[config.mk]
export PLATFORM = asap7
export DESIGN_NAME = approx_wallace_mac_accumulator
export DESIGN_NICKNAME = d
export VERILOG_FILES = /design/src/rtl/approx_mac_pkg.sv /design/src/rtl/approx_wallace_mac_accumulator_mult.sv /design/src/rtl/approx_wallace_mac_accumulator.sv
export SDC_FILE = /design/constraint.sdc
export NUM_CORES = 1
export LEC_CHECK = 0
export BUFFER_PORTS_ARGS = -buffer_cell BUFx2_ASAP7_75t_R
export CORE_MARGIN = 1.2
export CORE_UTILIZATION = 50
export CORNER = BC
export DETAILED_ROUTE_END_ITERATION = 7
export PLACE_DENSITY = 0.82
export SYNTH_ARGS = -nofsm -noshare
export SYNTH_HDL_FRONTEND = slang
export SYNTH_SLANG_ARGS = --single-unit
[constraint.sdc]
# times in ps, capacitances in fF
create_clock -name clk -period 1056 [get_ports clk]
set_input_delay 0 -clock clk [delete_from_list [all_inputs] [get_ports clk]]
set_output_delay 0 -clock clk [all_outputs]
set_load 0.5 [all_outputs]
[src/rtl/approx_mac_pkg.sv]
// Shared types and constants for the approximate Wallace-tree MAC.
// Holds the FSM state enum, operand/product widths, the truncation mask
// that defines the approximation, and a 3:2 carry-save compressor helper.
package approx_mac_pkg;

  localparam int OP_W   = 8;
  localparam int PROD_W = 16;

  // The approximation: every partial-product bit that lands in columns
  // 0..3 is discarded before reduction, so products are never over-estimated
  // and their low nibble is always zero.
  localparam logic [PROD_W-1:0] PP_KEEP_MASK = 16'hFFF0;

  typedef enum logic [1:0] {
    IDLE,
    ACCUM,
    DONE
  } mac_state_t;

  typedef struct packed {
    logic [PROD_W-1:0] s;
    logic [PROD_W-1:0] c;
  } csa_t;

  // Row-wise full-adder compressor; carries leaving bit 15 are dropped,
  // which is exact because the true product always fits in 16 bits.
  function automatic csa_t csa(input logic [PROD_W-1:0] x,
                               input logic [PROD_W-1:0] y,
                               input logic [PROD_W-1:0] z);
    csa_t r;
    r.s = x ^ y ^ z;
    r.c = ((x & y) | (x & z) | (y & z)) << 1;
    return r;
  endfunction

endpackage

[src/rtl/approx_wallace_mac_accumulator_mult.sv]
// Approximate 8x8 unsigned Wallace-tree multiplier, purely combinational.
// Latency: 0 cycles. Backpressure: none (no state, no handshake).
// Ports: a_i, b_i operands; p_o 16-bit approximate product.
module approx_wallace_mac_accumulator_mult
  import approx_mac_pkg::*;
(
  input  logic [OP_W-1:0]   a_i,
  input  logic [OP_W-1:0]   b_i,
  output logic [PROD_W-1:0] p_o
);

  logic [PROD_W-1:0] pp [OP_W];

  for (genvar j = 0; j < OP_W; j++) begin : g_pp
    assign pp[j] = (b_i[j] ? (PROD_W'(a_i) << j) : '0) & PP_KEEP_MASK;
  end

  // Reduction tree: 8 rows -> 6 -> 4 -> 3 -> 2, then one carry-propagate add.
  csa_t l1_0, l1_1, l2_0, l2_1, l3_0, l4_0;

  assign l1_0 = csa(pp[0], pp[1], pp[2]);
  assign l1_1 = csa(pp[3], pp[4], pp[5]);
  assign l2_0 = csa(l1_0.s, l1_0.c, l1_1.s);
  assign l2_1 = csa(l1_1.c, pp[6], pp[7]);
  assign l3_0 = csa(l2_0.s, l2_0.c, l2_1.s);
  assign l4_0 = csa(l3_0.s, l3_0.c, l2_1.c);

  assign p_o = l4_0.s + l4_0.c;

endmodule

[src/rtl/approx_wallace_mac_accumulator.sv]
// Framed multiply-accumulate over a stream of 8-bit operand pairs.
// Latency: accept at edge E, product registered at E, added at E+1; out_valid from E+1 after last accept.
// Backpressure: in_ready drops once all terms are accepted; result held in DONE until out_ready.
// Ports: clk/rst_n; start+num_terms open a frame; a,b/in_valid/in_ready operand stream;
//   result/overflow/out_valid/out_ready result port; busy high outside IDLE.
// Build option ACC_SAT_EN: saturate acc to all-ones on carry-out instead of wrapping.
module approx_wallace_mac_accumulator
  import approx_mac_pkg::*;
#(
  parameter int ACC_W = 24,
  parameter int CNT_W = 8
) (
  input  logic             clk,
  input  logic             rst_n,
  input  logic             start,
  input  logic [CNT_W-1:0] num_terms,
  input  logic             in_valid,
  output logic             in_ready,
  input  logic [OP_W-1:0]  a,
  input  logic [OP_W-1:0]  b,
  output logic             out_valid,
  input  logic             out_ready,
  output logic [ACC_W-1:0] result,
  output logic             overflow,
  output logic             busy
);

  localparam int SUM_W = ACC_W + 1;

  mac_state_t        state_q, state_d;
  logic [CNT_W-1:0]  num_terms_q, num_terms_d;
  logic [CNT_W-1:0]  accept_cnt_q, accept_cnt_d;
  logic [CNT_W-1:0]  add_cnt_q, add_cnt_d;
  logic [ACC_W-1:0]  acc_q, acc_d;
  logic              ovf_q, ovf_d;
  logic [PROD_W-1:0] p_q, p_d;
  logic              p_vld_q, p_vld_d;
  logic              in_ready_q, in_ready_d;
  logic              out_valid_q, out_valid_d;
  logic              busy_q, busy_d;

  logic [PROD_W-1:0] prod;
  logic              accept;
  logic [SUM_W-1:0]  sum_w;
  logic [CNT_W-1:0]  add_cnt_inc;

  approx_wallace_mac_accumulator_mult u_mult (
    .a_i (a),
    .b_i (b),
    .p_o (prod)
  );

  // in_ready_q is only ever set in ACCUM, so no state qualifier is needed.
  assign accept      = in_valid & in_ready_q;
  assign sum_w       = {1'b0, acc_q} + SUM_W'(p_q);
  assign add_cnt_inc = add_cnt_q + 1'b1;

  always_comb begin
    state_d      = state_q;
    num_terms_d  = num_terms_q;
    accept_cnt_d = accept_cnt_q;
    add_cnt_d    = add_cnt_q;
    acc_d        = acc_q;
    ovf_d        = ovf_q;
    p_d          = p_q;
    p_vld_d      = 1'b0;
    unique case (state_q)
      IDLE: begin
        if (start) begin
          num_terms_d  = num_terms;
          accept_cnt_d = '0;
          add_cnt_d    = '0;
          acc_d        = '0;
          ovf_d        = 1'b0;
          state_d      = (num_terms == '0) ? DONE : ACCUM;
        end
      end
      ACCUM: begin
        if (accept) begin
          p_d          = prod;
          p_vld_d      = 1'b1;
          accept_cnt_d = accept_cnt_q + 1'b1;
        end
        if (p_vld_q) begin
          ovf_d     = ovf_q | sum_w[ACC_W];
`ifdef ACC_SAT_EN
          acc_d     = sum_w[ACC_W] ? '1 : sum_w[ACC_W-1:0];
`else
          acc_d     = sum_w[ACC_W-1:0];
`endif
          add_cnt_d = add_cnt_inc;
          if (add_cnt_inc == num_terms_q) state_d = DONE;
        end
      end
      DONE: begin
        if (out_ready) state_d = IDLE;
      end
      default: state_d = IDLE;
    endcase
    // Handshake outputs are registered from the next-state values so they
    // carry no combinational path from in_valid or out_ready.
    in_ready_d  = (state_d == ACCUM) && (accept_cnt_d < num_terms_d);
    out_valid_d = (state_d == DONE);
    busy_d      = (state_d != IDLE);
  end

  always_ff @(posedge clk or negedge rst_n) begin
    if (!rst_n) begin
      state_q      <= IDLE;
      num_terms_q  <= '0;
      accept_cnt_q <= '0;
      add_cnt_q    <= '0;
      acc_q        <= '0;
      ovf_q        <= 1'b0;
      p_q          <= '0;
      p_vld_q      <= 1'b0;
      in_ready_q   <= 1'b0;
      out_valid_q  <= 1'b0;
      busy_q       <= 1'b0;
    end else begin
      state_q      <= state_d;
      num_terms_q  <= num_terms_d;
      accept_cnt_q <= accept_cnt_d;
      add_cnt_q    <= add_cnt_d;
      acc_q        <= acc_d;
      ovf_q        <= ovf_d;
      p_q          <= p_d;
      p_vld_q      <= p_vld_d;
      in_ready_q   <= in_ready_d;
      out_valid_q  <= out_valid_d;
      busy_q       <= busy_d;
    end
  end

  assign in_ready  = in_ready_q;
  assign out_valid = out_valid_q;
  assign busy      = busy_q;
  assign result    = acc_q;
  assign overflow  = ovf_q;

endmodule
==> results.tsv, run 1 <==
stage	metric	value	unit
outcome	status	finished clean	
die	core-area	157.6	um2
detailed_routing	avgRoutedWirePerCell	1.797	um
detailed_routing	drt_iter0_markers	176	
layout	fin_nets	809	
die	die_area	229.8	um2
clock_tree	clockBufferDepth	2	
sta	hold_slack	5.054	ps
worst_setup_path	critPathLaunchType	input pin	
yosys	synthesis.instances	625	
yosys	syn_area_per_cell	0.1302	um2
worst_setup_path	slowest_stage	FAx1	
clock_tree	numCtsBuffers	9	
clock_tree	cts_tree	built	
pwr	power.density	6611	nW/um2
worst_setup_path	path_common_cell	MAJx2	
worst_setup_path	cp-end-kind	flop	
clock_tree	root_buffer	BUFx4	
sta	setup_viol	0	
yosys	synthArstFlopShare	1.000	
detailed_routing	vias	5861	
placed_design	portBuffers	52	
worst_hold_path	hold_path_class	input pin to flop	
clock_tree	clkTransAtPathRegs	14	ps
global_route	grtUsageTotal	0.08187	
sta	tightestPinTransition	201.8	ps
placed_design	gp_congestion	0.5411	
sta	slew_violations	0	
yosys	syn-cell-area	81.39	um2
clock_tree	clk_latency	46	ps
detailed_routing	routed_wl	1513	um
global_route	first_global_vias	5551	
sta	relSlewSlack	0.3695	
clock_tree	post-cts-setup-buffers	0	
die	fp.dieW	15.16	um
sta	max_freq	2390	MHz
die	io_pins	57	
worst_setup_path	worstPathArrival	449	ps
worst_setup_path	timing.critical_path.buf_inv	4	
yosys	synth_cell_types	46	
sta	tns	0	ps
clock_tree	cts_sinks	62	
layout	synthToLayoutAreaGrowth	12.81	%
detailed_routing	antenna_left	0	
worst_setup_path	critPathRequiredTime	1087	ps
global_route	grt_pass1_wl	2513	um
yosys	ys_ff_latch	62	
die	start_util	0.5164	
sta	fin_crit_sh	0.3962	
worst_setup_path	path_cells	BUFx2 -> AND2x2 -> XOR2x2 -> XNOR2x2 -> FAx1 -> INVx1 -> FAx1 -> INVx1 -> FAx1 -> FAx1 -> MAJx2 -> MAJx2 -> MAJx2 -> MAJx2 -> MAJx2 -> INVx1 -> AO21x1	
sta	finalWorstPathRequiredPeriod	418.4	ps
global_route	grt_max_degree	63	
yosys	yosysWarnings	1	
detailed_routing	dr.pass1.iters	4	
worst_setup_path	cp_max_fo	9	
sta	rsz0062_at_grt	false	
worst_setup_path	critical_path.top_delay_family	adder cells	
worst_setup_path	slowest_delay	75	ps
detailed_routing	route.detailed.drc	0	
pwr	power_leakage	0.05418	uW
die	die_y	15.16	um
sta	skew	2.987	ps
worst_setup_path	critical_path_class	input pin to flop	
job	maxCapViolations	0	
yosys	ys.flop_type	DFFASRHQNx1	
layout	n_antenna_cell	0	
clock_tree	h-tree-depth	3	
pwr	irDropWorstVdd	1.606	mV
placed_design	dp_hpwl	1159	um
detailed_routing	vias_per_cell	6.961	
global_route	grt_overflow	0	
yosys	yosysSeqAreaShare	0.2888	
die	rows	46	
layout	drive_gt1_frac	0.3760	
sta	hold_violations	0	
final cells by class:
cell class | instances | area, um2
inverter | 88 | 3.922
tie | 66 | 2.887
tap | 92 | 2.683
multi-input combinational | 438 | 51.03
sequential | 62 | 23.50
timing repair buffer | 83 | 6.051
clock buffer | 13 | 1.735
fill | 776 | 65.80
routing by layer:
metal	global-route usage	routed length [um]
M4	0.01684	146
M3	0.1791	806
M2	0.1772	519
M7	0	0
M6	0	0
M5	0.02274	41
worst min-delay path: stages:
cell     delay [ps]
BUFx2            10
BUFx2            16
AND5x1           19
AOI21x1           8
OAI21x1           9
kinds of logic (layout without fill, tap and decap cells):
group,count (synthesis),after routing,share of synthesized area
AO/OA/AOI/OAI,135,135,0.1845
other,2,66,0.001075
buffers and inverters,123,184,0.08312
adder cells (fa/ha/maj),50,50,0.1093
XOR/XNOR,51,51,0.1005
AND/OR/NAND/NOR,202,202,0.2327
flip-flops,62,62,0.2888
cell usage after synthesis (19+ instances only):
| master | number | area [um2] |
|---|---|---|
| AND2x2 | 48 | 4.199 |
| AND3x1 | 22 | 1.925 |
| AO21x1 | 38 | 3.324 |
| BUFx2 | 29 | 2.114 |
| DFFASRHQNx1 | 62 | 23.50 |
| FAx1 | 32 | 6.532 |
| INVx1 | 87 | 3.805 |
| NAND2x1 | 47 | 4.112 |
| OA21x2 | 32 | 3.266 |
| OAI21x1 | 23 | 2.683 |
| OR3x1 | 19 | 1.662 |
| XNOR2x2 | 29 | 4.651 |
| XOR2x2 | 22 | 3.528 |
report_power, final:
part / internal, uW / switching [uW]
clock: 41.4 / 29.9
sequential: 118 / 43.0
combinational: 211 / 163
what timing repair did:
item | in CTS | in global routing
hold endpoints to repair | 20 | 0
gates resized for setup | 0 | 0
hold buffers | 31 | 0
sequential cells by signal, indices dropped and copies added (netlist names):
register and flops:
accept_cnt_q 8, add_cnt_q 8, busy 1, in_ready 1, num_terms_q 8, out_valid 1, overflow 1, p_q 12
p_vld_q 1, result 20, state_q 1
worst paths after layout:
check	slack (ps)	cells after the start	to	start
max	638	17	p_q[15]$_DFFE_PN0P_	a[5]
min	5	5	accept_cnt_q[3]$_DFF_PN0_	in_valid
max reg2reg	710	15	result[15]$_DFFE_PN0P_	result[4]$_DFFE_PN0P_
min reg2reg	44	1	result[5]$_DFFE_PN0P_	result[5]$_DFFE_PN0P_
max in group asynchronous	1011	2	accept_cnt_q[3]$_DFF_PN0_	rst_n
min in group asynchronous	7	2	accept_cnt_q[6]$_DFF_PN0_	rst_n
cells in the final DEF (no fill, tap or decap), types with 13 or more instances in the layout:
cell type,count
AND3x1,22
TIEHIx1,62
OR3x1,19
AND2x2,48
INVx1,87
OR4x1,13
MAJx2,18
DFFASRHQNx1,62
OA21x2,32
OR2x2,13
OAI21x1,23
NAND2x1,47
BUFx2,83
FAx1,32
XNOR2x2,29
NOR2x1,18
AO21x1,38
XOR2x2,22
metrics by stage:
step | setup slack [ps] | utilization | std cells | area [um2] | total power (uW)
after floorplan | 613.8 | - | 689 | 84.18 | 497.3
after global placement | 603.0 | 0.5572 | 798 | 87.82 | 526.0
after detailed placement | 588.9 | 0.5572 | 798 | 87.82 | 533.8
after CTS | 636.0 | 0.5825 | 842 | 91.81 | 607.8
after global routing | 623.6 | 0.5825 | 842 | 91.81 | 628.3
final | 637.6 | 0.5825 | 842 | 91.81 | 607.0
No activity file was read; power rests on OpenSTA's default activity.
==> run 2: changes to the inputs <==
==> constraint.sdc (replaced) <==
# times in ps, capacitances in fF
create_clock -name clk -period 423 [get_ports clk]
set_input_delay 0 -clock clk [delete_from_list [all_inputs] [get_ports clk]]
set_output_delay 0 -clock clk [all_outputs]
set_load 0.5 [all_outputs]
==> run 2 against run 1 <==
Compared with the run above:
- clock power increased by 150%
- clock-buffer cell count up 1
- final area is 1.9% higher
- wire length unchanged
- sequential share of layout area shrank 0.49 points
- critical path depth unchanged
- hold slack got worse by 2.7 ps
- utilization is 1.1 points higher
- register-to-register slack worse by 630 ps
- total power grew to 2.5 times the previous value
- final cell count grew 2.0%
- global-route usage is 0.12 points higher
- critical endpoint unchanged
- largest power group unchanged
==> results.tsv, run 2 (synthesized netlist as in run 1, its figures left out) <==
stage	metric	value	unit	change
outcome	status	finished clean		unchanged
layout	utilization	0.5938		was 0.5825
clock_tree	numCtsBuffers	9		unchanged
worst_setup_path	worstPathArrival	434	ps	was 449 ps
sta	max_freq	2478	MHz	
global_route	first_global_vias	5700		was 5551
layout	fin_nets	825		was 809
sta	tightestPinTransition	201.5	ps	was 201.8 ps
sta	relSlewSlack	0.3702		was 0.3695
pwr	finalPower	1525	uW	was 607.0 uW
layout	n_antenna_cell	0		unchanged
sta	skew	3.214	ps	was 2.987 ps
sta	hold_violations	0		unchanged
worst_hold_path	hold_path_class	input pin to flop		unchanged
clock_tree	root_buffer	BUFx4		unchanged
layout	largest_register_ffs	20		unchanged
detailed_routing	routed_wl	1513	um	unchanged
clock_tree	clk_latency	46	ps	about the same
pwr	irDropWorstVdd	3.977	mV	was 1.606 mV
clock_tree	clockBufferDepth	2		unchanged
die	start_util	0.5164		unchanged
sta	slew_violations	0		unchanged
worst_setup_path	critPathLaunchType	input pin		unchanged
die	io_pins	57		unchanged
placed_design	portBuffers	52		unchanged
worst_setup_path	slowest_stage	FAx1		unchanged
placed_design	place_area	89.68	um2	was 87.82 um2
sta	setup_viol	0		unchanged
worst_setup_path	cp_max_fo	4		was 9
layout	drive_gt1_frac	0.3937		was 0.3760
sta	rsz0062_at_grt	false		unchanged
clock_tree	clkTransAtPathRegs	16	ps	was 14 ps
die	rows	46		unchanged
sta	tns	0	ps	unchanged
detailed_routing	vias	5746		was 5861
pwr	power_leakage	0.05568	uW	was 0.05418 uW
die	die_area	229.8	um2	unchanged
worst_setup_path	critPathRequiredTime	454	ps	was 1087 ps
global_route	grt_overflow	0		unchanged
detailed_routing	wl_m4	117	um	was 146 um
layout	final_common_cell	INVx1		unchanged
worst_setup_path	timing.critical_path.buf_inv	4		unchanged
clock_tree	cts_sinks	62		unchanged
worst_setup_path	path_common_cell	MAJx2		unchanged
sta	fin_crit_sh	0.9540		
clock_tree	h-tree-depth	3		unchanged
detailed_routing	dr.pass1.iters	4		unchanged
worst_setup_path	path_cells	BUFx2 -> AND2x4 -> XOR2x2 -> XNOR2x2 -> FAx1 -> INVx1 -> FAx1 -> INVx1 -> FAx1 -> FAx1 -> MAJx2 -> MAJx2 -> MAJx2 -> MAJx2 -> MAJx2 -> INVx1 -> AO21x1		was BUFx2 -> AND2x2 -> XOR2x2 -> XNOR2x2 -> FAx1 -> INVx1 -> FAx1 -> INVx1 -> FAx1 -> FAx1 -> MAJx2 -> MAJx2 -> MAJx2 -> MAJx2 -> MAJx2 -> INVx1 -> AO21x1
die	fp.dieW	15.16	um	unchanged
detailed_routing	route.detailed.drc	0		unchanged
detailed_routing	vias_per_cell	6.689		was 6.961
die	die_y	15.16	um	unchanged
placed_design	gp_congestion	0.5592		was 0.5411
detailed_routing	antenna_left	0		unchanged
worst_setup_path	critical_path.top_delay_family	adder cells		unchanged
detailed_routing	drt-m2-wl	518	um	was 519 um
global_route	grt_pass1_wl	2551	um	was 2513 um
sta	finalWorstPathRequiredPeriod	403.5	ps	
detailed_routing	wl_m3	827	um	was 806 um
layout	synthToLayoutAreaGrowth	14.99	%	was 12.81%
global_route	grtUsageTotal	0.08310		was 0.08187
clock_tree	cts_tree	built		unchanged
layout	final_area	93.59	um2	was 91.81 um2
die	core-area	157.6	um2	unchanged
global_route	grt_max_degree	63		unchanged
layout	final_cell_mix	INVx1 (87), BUFx2 (81), DFFASRHQNx1 (62), TIEHIx1 (62), AND2x2 (46)		was INVx1 (87), BUFx2 (83), DFFASRHQNx1 (62), TIEHIx1 (62), AND2x2 (48)
worst_setup_path	critical_path_class	input pin to flop		unchanged
detailed_routing	avgRoutedWirePerCell	1.761	um	was 1.797 um
placed_design	dp_hpwl	1193	um	was 1159 um
job	maxCapViolations	0		unchanged
worst_setup_path	cp-end-kind	flop		unchanged
worst_setup_path	slowest_delay	70	ps	was 75 ps
detailed_routing	drt_iter0_markers	155		was 176
pwr	power.density	16300	nW/um2	was 6611 nW/um2
==> run 2: repair_timing <==
action                                 CTS  global route
hold buffers                            29             0
setup buffers                            0             0
resized for setup                        0             0
endpoints found under the hold margin   21             0
==> run 2: power by group <==
part | total (uW) | internal (uW) | switching, uW
clock | 177 | 103 | 73.9
sequential | 402 | 295 | 107
combinational | 946 | 535 | 412
==> run 2: worst paths after layout <==
kind	from	endpoint	slack, ps	depth (start not counted)
hold reg to reg	result[5]$_DFFE_PN0P_	result[5]$_DFFE_PN0P_	45	1
setup reg to reg	result[4]$_DFFE_PN0P_	result[15]$_DFFE_PN0P_	78	15
max in group asynchronous	rst_n	p_q[6]$_DFFE_PN0P_	379	2
min in group asynchronous	rst_n	accept_cnt_q[6]$_DFF_PN0_	4	2
hold / removal	num_terms[3]	out_valid$_DFF_PN0_	2	5
setup / recovery	a[5]	p_q[15]$_DFFE_PN0P_	19	17
==> run 2: through the flow <==
stage	cells	hold WS (ps)	worst slack, ps
4_1_cts	859	0.9591	18.01
3_5_place_dp	816	18.34	-29.07
3_3_place_gp	816	17.88	-15.76
2_1_floorplan	689	-16.90	0.4195
5_1_grt	859	2.311	5.504
6_report	859	2.367	19.47
==> run 2: worst register-to-register path, stage delays in order, from the launching register on <==
cell and delay (ps):
DFFASRHQNx1 52, OR2x2 25, INVx1 10, FAx1 20, MAJx2 25, MAJx2 22, INVx1 11, FAx1 21
MAJx2 28, OA221x2 24, OR3x1 25, MAJx2 22, OAI21x1 12, NOR2x1 10, AO21x1 17, AO21x1 16
==> run 2: cell type report <==
type	count	area (um2)
clock buffer	14	1.793
fill	792	64.02
inverter	88	3.922
multi-input combinational	438	51.32
sequential	62	23.50
tap	92	2.683
tie	66	2.887
timing repair buffer	99	7.480
==> run 2: per-layer routing <==
layer  vias to the layer above  track usage  share of wire
M5                           0      0.02453          0.032
M3                         283       0.1860           0.55
M2                        3213       0.1724           0.34
M6                           0            0              0
M4                          43      0.01822          0.077
M7                           -            0              0
M1                        2207            -              -
==> run 3: changes to the inputs <==
--- a/config.mk
+++ b/config.mk
@@ -5,12 +5,13 @@
 export SDC_FILE = /design/constraint.sdc
 export NUM_CORES = 1
 export LEC_CHECK = 0
-export BUFFER_PORTS_ARGS = -buffer_cell BUFx2_ASAP7_75t_R
 export CORE_MARGIN = 1.2
 export CORE_UTILIZATION = 50
 export CORNER = BC
 export DETAILED_ROUTE_END_ITERATION = 7
-export PLACE_DENSITY = 0.82
+export DONT_BUFFER_PORTS = 1
+export GPL_TIMING_DRIVEN = 0
+export PLACE_DENSITY = 0.79
 export SYNTH_ARGS = -nofsm -noshare
 export SYNTH_HDL_FRONTEND = slang
 export SYNTH_SLANG_ARGS = --single-unit
==> run 3 against run 2 <==
Compared with the run above:
- die area stayed put
- sequential power shrank 4%
- critical path depth fell by 1
- total power decreased by 0.90%
- fmax up 1.5%
- final area fell by 0.89%
- hold slack gained 0.13 ps
- utilization decreased by 0.53 points
==> results.tsv, run 3 (synthesized netlist as in run 1, its figures left out) <==
stage	metric	value	unit	change
outcome	status	finished clean		unchanged
layout	fin_nets	808		was 825
die	die_y	15.16	um	unchanged
clock_tree	root_buffer	BUFx4		unchanged
sta	tightestPinTransition	215.7	ps	was 201.5 ps
sta	hold_violations	0		unchanged
global_route	grtUsageTotal	0.08374		was 0.08310
placed_design	dp_slack	-22.90	ps	was -29.07 ps
worst_setup_path	cp-end-kind	flop		unchanged
sta	slew_violations	0		unchanged
clock_tree	clockBufferDepth	2		unchanged
worst_setup_path	cp_max_fo	10		was 4
clock_tree	numCtsBuffers	9		unchanged
layout	drive_gt1_frac	0.3808		was 0.3937
global_route	grt_overflow	0		unchanged
detailed_routing	drt_iter0_markers	135		was 155
placed_design	place_inst	781		was 816
sta	finalWorstPathRequiredPeriod	397.7	ps	was 403.5 ps
clock_tree	cts_sinks	62		unchanged
detailed_routing	antenna_left	0		unchanged
sta	max_freq	2514	MHz	was 2478 MHz
placed_design	place_area	87.60	um2	was 89.68 um2
layout	final_common_cell	INVx1		unchanged
worst_setup_path	worstReg2RegStart	p_q[4]$_DFFE_PN0P_		was result[4]$_DFFE_PN0P_
die	fp.dieW	15.16	um	unchanged
detailed_routing	routed_wl	1533	um	was 1513 um
global_route	grt_max_degree	63		unchanged
worst_setup_path	critPathRequiredTime	454	ps	about the same
sta	relSlewSlack	0.3261		was 0.3702
pwr	irDropWorstVdd	4.773	mV	was 3.977 mV
worst_setup_path	reg2regPathDepth	15		unchanged
sta	rsz0062_at_grt	false		unchanged
die	start_util	0.5164		unchanged
clock_tree	clkTransAtPathRegs	16	ps	about the same
placed_design	gp_congestion	0.5538		was 0.5592
worst_setup_path	worstReg2RegEnd	result[15]$_DFFE_PN0P_		unchanged
die	core-area	157.6	um2	unchanged
global_route	grt_pass1_wl	2550	um	was 2551 um
sta	setup_ws	25.30	ps	was 19.47 ps
pwr	power_leakage	0.05608	uW	was 0.05568 uW
sta	setup_viol	0		unchanged
worst_setup_path	critPathLaunchType	input pin		unchanged
die	die_area	229.8	um2	unchanged
layout	final_area	92.76	um2	was 93.59 um2
job	maxCapViolations	0		unchanged
sta	tns	0	ps	unchanged
sta	hold_slack	2.498	ps	was 2.367 ps
worst_hold_path	hold_path_class	input pin to async pin		was input pin to flop
layout	n_antenna_cell	0		unchanged
detailed_routing	vias	5802		was 5746
die	io_pins	57		unchanged
detailed_routing	dr.pass1.iters	4		unchanged
clock_tree	h-tree-depth	3		unchanged
clock_tree	cts_tree	built		unchanged
detailed_routing	avgRoutedWirePerCell	1.819	um	was 1.761 um
global_route	first_global_vias	5611		was 5700
placed_design	dp_hpwl	1187	um	was 1193 um
placed_design	portBuffers	0		was 52
pwr	power.density	16290	nW/um2	was 16300 nW/um2
layout	final_cell_mix	INVx1 (87), BUFx2 (72), DFFASRHQNx1 (62), TIEHIx1 (62), AND2x2 (46)		was INVx1 (87), BUFx2 (81), DFFASRHQNx1 (62), TIEHIx1 (62), AND2x2 (46)
layout	num-fill-cells	761		was 792
die	rows	46		unchanged
worst_setup_path	r2r_slack	77	ps	was 78 ps
sta	fin_crit_sh	0.9402		was 0.9540
worst_setup_path	worstPathArrival	429	ps	was 434 ps
layout	stdcell_count	843		was 859
detailed_routing	route.detailed.drc	0		unchanged
clock_tree	clk_latency	46	ps	about the same
sta	skew	3.111	ps	was 3.214 ps
worst_setup_path	critical_path_class	input pin to flop		unchanged
layout	synthToLayoutAreaGrowth	13.97	%	was 14.99%
layout	largest_register_ffs	20		unchanged
detailed_routing	vias_per_cell	6.883		was 6.689
run 3: cell count changes in the layout (fill, tap and decap cells not counted):
| cell | previous run | this run |
|---|---|---|
| BUFx8 | 5 | 2 |
| BUFx4f | 0 | 3 |
| BUFx3 | 18 | 4 |
| BUFx12f | 0 | 1 |
| BUFx2 | 81 | 72 |
| BUFx6f | 0 | 5 |
| BUFx12 | 0 | 1 |
run 3: worst max-delay path, cell delays in order:
cell	delay, ps
BUFx2	11
BUFx4f	18
NAND2x2	13
FAx1	47
FAx1	32
FAx1	44
INVx1	14
FAx1	70
FAx1	38
MAJx2	31
MAJx2	22
MAJx2	21
MAJx2	23
MAJx2	20
INVx1	7
AO21x1	13
run 3: stage by stage:
stage	total power [uW]	utilization
finish	1511	0.5885
global placement	1297	0.5558
detailed placement	1315	0.5558
floorplan	1244	-
CTS	1510	0.5875
global route	1564	0.5885
run 3: power breakdown:
| part | internal (uW) | leakage, uW | switching, uW |
|---|---|---|---|
| Sequential | 295 | 0.00706 | 89.3 |
| Clock | 96.5 | 0.00135 | 77.4 |
| Combinational | 529 | 0.0477 | 424 |
run 3: worst max path at each step:
| stage | from | endpoint | slack, ps | cells after the start |
|---|---|---|---|---|
| final | a[7] | p_q[15]$_DFFE_PN0P_ | 25 | 16 |
| after floorplan | b[5] | p_q[15]$_DFFE_PN0P_ | 0.4 | 17 |
| after CTS | a[7] | p_q[15]$_DFFE_PN0P_ | 11 | 17 |
| after global routing | a[7] | p_q[15]$_DFFE_PN0P_ | 12 | 16 |
| after detailed placement | a[7] | p_q[15]$_DFFE_PN0P_ | -23 | 16 |
| after global placement | a[7] | p_q[15]$_DFFE_PN0P_ | -20 | 16 |
run 3: metal layers:
metal / share of wire / track usage / wire [um] / up-vias
M1: - / - / - / 2174
M2: 0.33 / 0.1798 / 512 / 3236
M3: 0.53 / 0.1844 / 818 / 350
M4: 0.11 / 0.02011 / 163 / 42
M5: 0.025 / 0.02024 / 38 / 0
M6: 0 / 0 / 0 / 0
M7: 0 / 0 / 0 / -
run 3: cell type report:
type	count	area (um2)	area share
well taps	92	2.683	0.02892
flip-flops and latches	62	23.50	0.2534
tie cells	66	2.887	0.03112
clock buffers	15	1.720	0.01855
multi-input cells	438	51.32	0.5533
repair buffers	47	3.441	0.03710
inverters	88	3.922	0.04228
plain buffers	35	3.281	0.03537
run 3: what timing repair did:
item                                   CTS  global route
hold buffers                            45             1
endpoints found under the hold margin   84             1
setup buffers                            0             1
setup endpoints to repair                0             2
gates resized for setup                  0             0
